**src/rtl/bus_arbiter_ctrl_if.sv**
```systemverilog
// bus_arbiter_ctrl_if: request/grant and bus-select signals between requesters and the arbiter
interface bus_arbiter_ctrl_if #(
  parameter int NREQ  = 4,
  parameter int SRC_W = 4,
  parameter int DST_W = 16
);
  logic [NREQ-1:0]       req;
  logic [NREQ*SRC_W-1:0] src_sel;
  logic [NREQ*4-1:0]     dst_sel;
  logic [NREQ-1:0]       gnt;
  logic [SRC_W-1:0]      read_en;
  logic [DST_W-1:0]      write_en;
  logic                  busy;
  logic                  done;
  logic                  err;
  modport master (output req, src_sel, dst_sel, input gnt, read_en, write_en, busy, done, err);
  modport slave  (input req, src_sel, dst_sel, output gnt, read_en, write_en, busy, done, err);
endinterface

```
**src/rtl/bus_arbiter_ctrl.sv**
```systemverilog
// bus_arbiter_ctrl: round-robin arbiter sequencing two-cycle register-to-register bus moves
module bus_arbiter_ctrl #(
  parameter int NREQ  = 4,
  parameter int SRC_W = 4,
  parameter int DST_W = 16
) (
  input logic              clk,
  input logic              rst_n,
  bus_arbiter_ctrl_if.slave bus
);
  localparam int PW = $clog2(NREQ);
  typedef enum logic [1:0] {IDLE, DRIVE, WRITE, ERR} state_t;
  state_t            state, state_d;
  logic [PW-1:0]     ptr, ptr_d, w, w_d, win, idx;
  logic [SRC_W-1:0]  src, src_d, cand_src;
  logic [3:0]        dst, dst_d, cand_dst;
  logic              found, valid;
  always_comb begin
    found = 1'b0;
    win = '0;
    idx = '0;
    for (int i = 0; i < NREQ; i++) begin
      idx = PW'((int'(ptr) + i) % NREQ);
      if (!found && bus.req[idx]) begin
        found = 1'b1;
        win = idx;
      end
    end
    cand_src = bus.src_sel[int'(win)*SRC_W +: SRC_W];
    cand_dst = bus.dst_sel[int'(win)*4 +: 4];
    valid = (cand_src inside {3, 4, 5, 7, 8, 9, 10, 12, 13}) && cand_dst != 4'd0;
    state_d = state;
    ptr_d = ptr;
    w_d = w;
    src_d = src;
    dst_d = dst;
    if (state == IDLE && found) begin
      w_d = win;
      src_d = cand_src;
      dst_d = cand_dst;
      state_d = valid ? DRIVE : ERR;
    end else if (state == DRIVE) begin
      state_d = WRITE;
    end else if (state != IDLE) begin
      state_d = IDLE;
      ptr_d = (w == PW'(NREQ - 1)) ? '0 : w + 1'b1;
    end
  end
  // Outputs are registered decodes of the current state, so they trail it by one edge
  always_ff @(posedge clk or negedge rst_n) begin
    if (!rst_n) begin
      state <= IDLE;
      ptr <= '0;
      w <= '0;
      src <= '0;
      dst <= '0;
      bus.gnt <= '0;
      bus.read_en <= '0;
      bus.write_en <= '0;
      bus.busy <= 1'b0;
      bus.done <= 1'b0;
      bus.err <= 1'b0;
    end else begin
      state <= state_d;
      ptr <= ptr_d;
      w <= w_d;
      src <= src_d;
      dst <= dst_d;
      bus.gnt <= (state != IDLE) ? NREQ'(1) << w : '0;
      bus.read_en <= (state == DRIVE || state == WRITE) ? src : '0;
      bus.write_en <= (state == WRITE) ? DST_W'(1) << dst : '0;
      bus.busy <= state != IDLE;
      bus.done <= state == WRITE;
      bus.err <= state == ERR;
    end
  end
endmodule

```
**src/flat_wrapper.sv**
```systemverilog
// flat-port wrapper written by rule: the top's interface ports become plain ports
module bus_arbiter_ctrl_flat 
#(
  parameter int NREQ  = 4,
  parameter int SRC_W = 4,
  parameter int DST_W = 16
)
  (clk, rst_n, bus_req, bus_src_sel, bus_dst_sel, bus_gnt, bus_read_en, bus_write_en, bus_busy, bus_done, bus_err);
  bus_arbiter_ctrl_if #(.NREQ(NREQ), .SRC_W(SRC_W), .DST_W(DST_W)) bus_i ();
  input logic clk;
  input logic rst_n;
  input wire logic [$bits(bus_i.req)-1:0] bus_req;
  input wire logic [$bits(bus_i.src_sel)-1:0] bus_src_sel;
  input wire logic [$bits(bus_i.dst_sel)-1:0] bus_dst_sel;
  output wire logic [$bits(bus_i.gnt)-1:0] bus_gnt;
  output wire logic [$bits(bus_i.read_en)-1:0] bus_read_en;
  output wire logic [$bits(bus_i.write_en)-1:0] bus_write_en;
  output wire logic [$bits(bus_i.busy)-1:0] bus_busy;
  output wire logic [$bits(bus_i.done)-1:0] bus_done;
  output wire logic [$bits(bus_i.err)-1:0] bus_err;
  assign bus_i.req = bus_req;
  assign bus_i.src_sel = bus_src_sel;
  assign bus_i.dst_sel = bus_dst_sel;
  assign bus_gnt = bus_i.gnt;
  assign bus_read_en = bus_i.read_en;
  assign bus_write_en = bus_i.write_en;
  assign bus_busy = bus_i.busy;
  assign bus_done = bus_i.done;
  assign bus_err = bus_i.err;
  bus_arbiter_ctrl #(.NREQ(NREQ), .SRC_W(SRC_W), .DST_W(DST_W)) u_core (.clk(clk), .rst_n(rst_n), .bus(bus_i));
endmodule
```
**config.mk**
```make
export PLATFORM = ihp-sg13g2
export DESIGN_NAME = bus_arbiter_ctrl_flat
export DESIGN_NICKNAME = d
export VERILOG_FILES = /design/src/rtl/bus_arbiter_ctrl_if.sv /design/src/rtl/bus_arbiter_ctrl.sv /design/src/flat_wrapper.sv
export SDC_FILE = /design/constraint.sdc
export NUM_CORES = 1
export LEC_CHECK = 0
export ABC_CLOCK_PERIOD_IN_PS = 1900
export BUFFER_PORTS_ARGS = -buffer_cell sg13g2_buf_2
export CAP_MARGIN = 20
export CORE_MARGIN = 20
export CORE_UTILIZATION = 40
export DETAILED_ROUTE_END_ITERATION = 7
export GPL_ROUTABILITY_DRIVEN = 1
export HOLD_SLACK_MARGIN = 0.12
export PLACE_DENSITY = 0.66
export SLEW_MARGIN = 5
export SYNTH_ARGS = -nofsm -noshare
export SYNTH_HDL_FRONTEND = slang
export SYNTH_SLANG_ARGS = --single-unit
```
**constraint.sdc**
```tcl
create_clock -name clk -period 1.9 [get_ports clk]
set_clock_uncertainty 0.2 [all_clocks]
set_input_delay 0.38 -clock clk [delete_from_list [all_inputs] [get_ports clk]]
set_output_delay 0.38 -clock clk [all_outputs]
set_load 0.03 [all_outputs]
```
After elaboration in Yosys (flattened, before gate mapping)
Index checks and enable logic that the tools add are counted.
Widths: inputs -> output; s select.
- register bits after elaboration: 41
- latch bits: 0
- bits in writable memories: 0
- memory bits (read-only): 0
- input bits: 38
- output and inout bits: 27
- word-level logic and storage cells: 77
- memories: 0
- add/sub/neg operators: 4
- multipliers: 0
- div/mod/pow operators: 0
- order comparisons: 4
- eq/ne operators: 13
- shift operators: 4
- muxes and demuxes: 24
- bitwise gates (word level): 2
- reductions and logical operators: 15
- operator list (kind ; number):
    $shiftx 16x5->4 ; 2
    $eq 4x4->1 const B ; 5
    $mux 2 ; 9
    $mux 16 ; 1
    $shl 1x4->16 const A ; 1
    $eq 4x3->1 const B ; 3
    $lt 2x3->1 const B ; 4
    $reduce_bool 9->1 ; 1
    $bmux 1 s2 ; 4
    $mux 1 ; 8
    $mux 4 ; 2
    $eq 2x2->1 const B ; 3
    $logic_and 1x1->1 ; 5
    $add 2x1->2 const B ; 2
    $add 2x2->2 const B ; 2
    $eq 4x2->1 const B ; 1
    $reduce_bool 4->1 ; 1
    $shl 1x2->4 const A ; 1
    $logic_not 1->1 ; 3
    $reduce_and 3->1 ; 1
    $reduce_bool 3->1 ; 1
    $eq 2x1->1 const B ; 1
    $logic_not 2->1 ; 1
    $not 1->1 ; 2
    2 further kinds ; 2

Depth between registers and ports, before layout
- depth after elaboration: 18
- mapped depth: 8
- gate-level depth less buffers: 7

Worst setup path before layout
Ideal clock, no wire load.
- path type: input to register
- start: input bus_req[1]
- end: register u_core.state[1]
- library setup time: 0.122 ns
- arrival time: 1.387 ns
- data required time: 1.578 ns
- path slack: 0.191 ns
- stages: 8
- buffers on the path: 1
- cell sequence: nor2b_2 -> a21oi_1 -> a221oi_1 -> buf_8 -> mux4_1 -> mux2_1 -> a221oi_1 -> o21ai_1
- word-level cells in the longest chain between the ends: 18
- elaborated cells between the ends (all ways): 40
- classes of those cells: eq/ne: 9; shift: 2; mux: 18; reduce/logical: 11
- RTL lines (what ; line ; source):
    start, declared ; flat_wrapper.sv:12 ; input wire logic [$bits(bus_i.req)-1:0] bus_req;
    $bmux 1 s2 ; bus_arbiter_ctrl.sv:24 ; if (!found && bus.req[idx]) begin
    $mux 1 (not written as such) ; bus_arbiter_ctrl.sv:24 ;
    $mux 1 ; bus_arbiter_ctrl.sv:24 ;
    $logic_not 1->1 ; bus_arbiter_ctrl.sv:24 ;
    $logic_and 1x1->1 ; bus_arbiter_ctrl.sv:24 ;
    $mux 1 ; bus_arbiter_ctrl.sv:24 ;
    $logic_not 1->1 ; bus_arbiter_ctrl.sv:24 ;
    $logic_and 1x1->1 ; bus_arbiter_ctrl.sv:24 ;
    (+2 left out) ; n/a ;
    $logic_and 1x1->1 ; bus_arbiter_ctrl.sv:24 ;
    $mux 2 ; bus_arbiter_ctrl.sv:24 ;
    $shiftx 16x5->4 ; bus_arbiter_ctrl.sv:29 ; cand_src = bus.src_sel[int'(win)*SRC_W +: SRC_W];
    $eq 4x2->1 (tied with other cells) ; bus_arbiter_ctrl.sv:31 ; valid = (cand_src inside {3, 4, 5, 7, 8, 9, 10, 12, 13}) && cand_dst != 4'd0;
    $reduce_bool 9->1 ; bus_arbiter_ctrl.sv:31 ;
    $logic_and 1x1->1 ; bus_arbiter_ctrl.sv:31 ;
    $mux 2 ; bus_arbiter_ctrl.sv:41 ; state_d = valid ? DRIVE : ERR;
    $mux 2 ; bus_arbiter_ctrl.sv:37 ; if (state == IDLE && found) begin
    end signal, assigned ; bus_arbiter_ctrl.sv:64 ; state <= state_d;
    end, declared ; bus_arbiter_ctrl.sv:13 ; state_t state, state_d;
Several ways; a longest one is shown, not always the timed one. The select of a mux whose other input is x is not followed.
A chain may end at the register's enable or synchronous reset.

Final worst setup path
Ends and elaborated chain as after synthesis.

==> results list <==
- Overall routed net length: 5.907 mm
- Clk sinks: 41
- Post-CTS Resized: 0
- Setup repair after global routing missed its margin: false
- For this configuration, the core starts out at a cell density of 42.82%.
* Yosys synthesis warning count: 1
* # nets final: 259
* I/O pin count: 65
- Clock Pin Slew Worst Setup and Hold Paths: 40 ps
* Final Hold Fails: 0
- STA classifies the critical path endpoint as a flop.
- N_taps: 0
* Maximum buffer depth of the clock tree: 2
- Maximum operating frequency: 592.0 MHz
- Post-layout instance count excluding filler cells: 226
* Vias in the first global route: 1373
- Arrival time of the worst setup path: 1590 ps
- Detailed-route via count: 1215
- In this run the critical register-to-register path is launched from u_core.ptr[1]$_DFFE_PN0P_.
* Worst path cell trace: buf_2 > nor2b_2 > a21oi_1 > a221oi_1 > buf_8 > mux4_1 > mux2_1 > a221oi_1 > o21ai_1
* Number of buffers added by the clock tree synthesis step: 9
* # port buffers: 64
- WHS Path Cells: 1
- Remaining global-route overflow: 0
- Pins over their fanout limit: 0
- Synth Cell Area: 3128 sq um
- The die covers 16490 sq um.
* Clock tree from TritonCTS: done
- Cells with a size suffix above 1 make up 34.51% of the layout.
- Once detailed placement completed, the half-perimeter wirelength came to 4.896 mm.
- Die boundary width: 128.4 um
- Final critical-path setup slack: 210.8 ps
- Fill cell total of the finished layout: 398
- For this run, design rule violations remaining after detail routing come to 0.
* Cell at the root of the clock tree: sg13g2_buf_4
* Sum of negative setup slack: 0 ps
- Power per cell area: 730.2 nW/um^2
- Peak fanout along the critical path: 8
- Slowest Stage Delay on Critical Path: 260 ps
- Path length in cells of the critical path: 9
- Yosys cell types: 23
- Entering global routing, the biggest net connects 9 pins.
- The later pin in the worst-skew pair is clocked with a latency of 220 ps.
- Setup CP Type: in2reg
* Family with the most delay on the worst path: compound AO/OA/AOI/OAI gates
- Sorting the synthesized cells by area gives the leading types as sg13g2_dfrbpq_1 (64%), sg13g2_mux4_1 (9.7%), sg13g2_mux2_1 (5.2%).
* Signed area change from the synthesized netlist to the final layout: 29.76%
- Total design power: 0.002964 W
* Buffering stage count on the worst path with inverters included: 2
* Mean cell area of the mapped netlist: 24.06 sq um
* Number of buffers inserted for hold repair after clock tree synthesis: 6
- Endpoint of the worst hold path: u_core.src[3]$_DFFE_PN0P_
* Share of Yosys cell area claimed by the top area cell type: 64.21%
- Kind of launch point of the worst setup path: input pin
- The tightest min-delay check is of the reg2reg type.
* Cell mode on critical path: sg13g2_a221oi_1
* Result of the run: completed
* Worst slack on hold paths: 118.6 ps
- The number of antenna diodes in the final layout is 0.
- At the pin with the least slew margin, the transition time is 268.7 ps.
- The synthesized design contains 41 register bits.
* Worst path slowest cell: sg13g2_mux4_1
- Rel. slew slack: 89.28%
- Across the whole layout, storage elements account for 2009 sq um.
- Register area share after synthesis: 64.21%
- Final Wtd Congestion: 0.6367
- Capture point of the worst reg-to-reg path: u_core.state[1]$_DFFE_PN0P_
* Pre-CTS setup slack: -10.46 ps
- Buffers inserted during post-CTS setup optimization: 0
* Antenna violations before repair: 0
* Die height: 128.4 um
* Count of mapped cells out of synthesis: 130
* First-pass GRT wire length: 8.928 mm
- After detailed routing, the average wire length per cell comes to 26.14 um.
- Area of the core region: 7305 sq um
- For the worst flop-to-flop path, the logic depth is 7.
- Length of the first detailed-routing pass in iterations: 4
- In this run the core area contains 22 standard-cell rows.
* Number of H-tree levels: 3
- Dividing the final minimum period by the clock period gives 88.91%.
- Hold_sp: u_core.src[3]$_DFFE_PN0P_
- Worst VDD drop: 0.002903 V
- MaxCap Viol Count: 0
- In this run the remaining antenna-violating nets after routing total 0.
* LEAKAGE: 228.1 nW
- Count of final setup violators: 0
- Dividing the detail-routed via count by the number of cells gives 5.376.
- For flop-to-flop paths, the worst setup slack is 230 ps.
- Counting I/O delays and the setup requirement, the final critical path takes 1689 ps.
- The number of nets handed over by synthesis was 168.
- Drt first-iter violations: 35
- In the final layout, the multi-input gates occupy 1041 sq um.
- Number of instances in the placed design: 204
- Global router's overall resource usage: 5.090%
- Number of slew-limit violations in the final report: 0
- Crit path required time: 1800 ps
* Cell type with the highest aggregate area in the netlist: sg13g2_dfrbpq_1
## per-layer routing
metal	track usage, %	wire (um)	share of wire (%)
Metal5	0	0	0
Metal4	0	49	0.83
Metal3	8.910	2893	49
Metal2	11.76	2965	50
## power by group
part	internal [W]	switching (W)
combinational	0.000511	0.000422
clock	0.000185	0.000177
sequential	0.00155	0.000122
## worst max path at each step
stage	start	end
after global placement	bus_req[1]	u_core.state[1]$_DFFE_PN0P_
after floorplan	bus_req[1]	u_core.state[1]$_DFFE_PN0P_
after global routing	bus_req[1]	u_core.state[1]$_DFFE_PN0P_
final	bus_req[1]	u_core.state[1]$_DFFE_PN0P_
after detailed placement	bus_req[1]	u_core.state[1]$_DFFE_PN0P_
after CTS	bus_req[1]	u_core.state[1]$_DFFE_PN0P_
## cell usage in the layout (no fill, tap or decap), types with 4 or more instances in the layout
master,n
sg13g2_buf_1,10
sg13g2_inv_1,13
sg13g2_dlygate4sd3_1,6
sg13g2_mux4_1,8
sg13g2_mux2_1,9
sg13g2_nor2_1,20
sg13g2_nor3_1,6
sg13g2_and2_1,5
sg13g2_dfrbpq_1,41
sg13g2_nand2_1,6
sg13g2_buf_2,65
sg13g2_a21oi_1,4
sg13g2_buf_4,9
## area by class of cell
class | instances | area share (%)
Clock buffer | 9 | 3.219
Clock inverter | 7 | 0.9388
Inverter | 6 | 0.8046
Multi-Input combinational cell | 80 | 25.66
Sequential cell | 41 | 49.49
Timing Repair Buffer | 83 | 19.89
## stage by stage
step / util [%] / area (sq um)
final: 55.56 / 4059
after global routing: 55.56 / 4059
after CTS: 55.56 / 4059
after detailed placement: 51.91 / 3792
after global placement: 51.91 / 3792
after floorplan: - / 3128
## synth_stat cells
cell type / count
sg13g2_or2_1: 1
sg13g2_a21oi_1: 4
sg13g2_nand2_1: 6
sg13g2_nor2b_2: 1
sg13g2_nand2b_1: 3
sg13g2_nor3_1: 6
sg13g2_nor2_1: 20
sg13g2_nand3_1: 1
sg13g2_o21ai_1: 3
sg13g2_a221oi_1: 3
sg13g2_nor4_1: 3
sg13g2_buf_1: 1
sg13g2_dfrbpq_1: 41
sg13g2_mux2_1: 9
sg13g2_mux4_1: 8
sg13g2_nand3b_1: 2
sg13g2_buf_8: 1
sg13g2_nor2b_1: 3
sg13g2_and2_1: 5
sg13g2_xnor2_1: 1
sg13g2_mux2_2: 1
sg13g2_buf_4: 1
sg13g2_inv_1: 6
## registers in the layout, indices dropped and copies added, names as in the netlist
| register | cells |
|---|---|
| u_core.bus.gnt | 4 |
| u_core.state | 2 |
| u_core.bus.done | 1 |
| u_core.bus.busy | 1 |
| u_core.bus.write_en | 16 |
| u_core.bus.read_en | 4 |
| u_core.src | 4 |
| u_core.ptr | 2 |
| u_core.dst | 4 |
| u_core.w | 2 |
| u_core.bus.err | 1 |
## logic make-up after synthesis
logic type	synth area share, %
AOI/OAI and AO/OA	3.422
DFF	64.21
and+or+nand+nor	13.81
muxes	15.60
xor gates and xnor gates	0.4640
buffers and inverters	2.494
## worst register-to-register path: stages, from the launching register on
cell and delay [ps]:
sg13g2_dfrbpq_1 240, sg13g2_a21oi_1 90, sg13g2_a221oi_1 240, sg13g2_buf_8 180, sg13g2_mux4_1 260, sg13g2_mux2_1 130
sg13g2_a221oi_1 140, sg13g2_o21ai_1 70
Power figures use the tool's default switching activity.
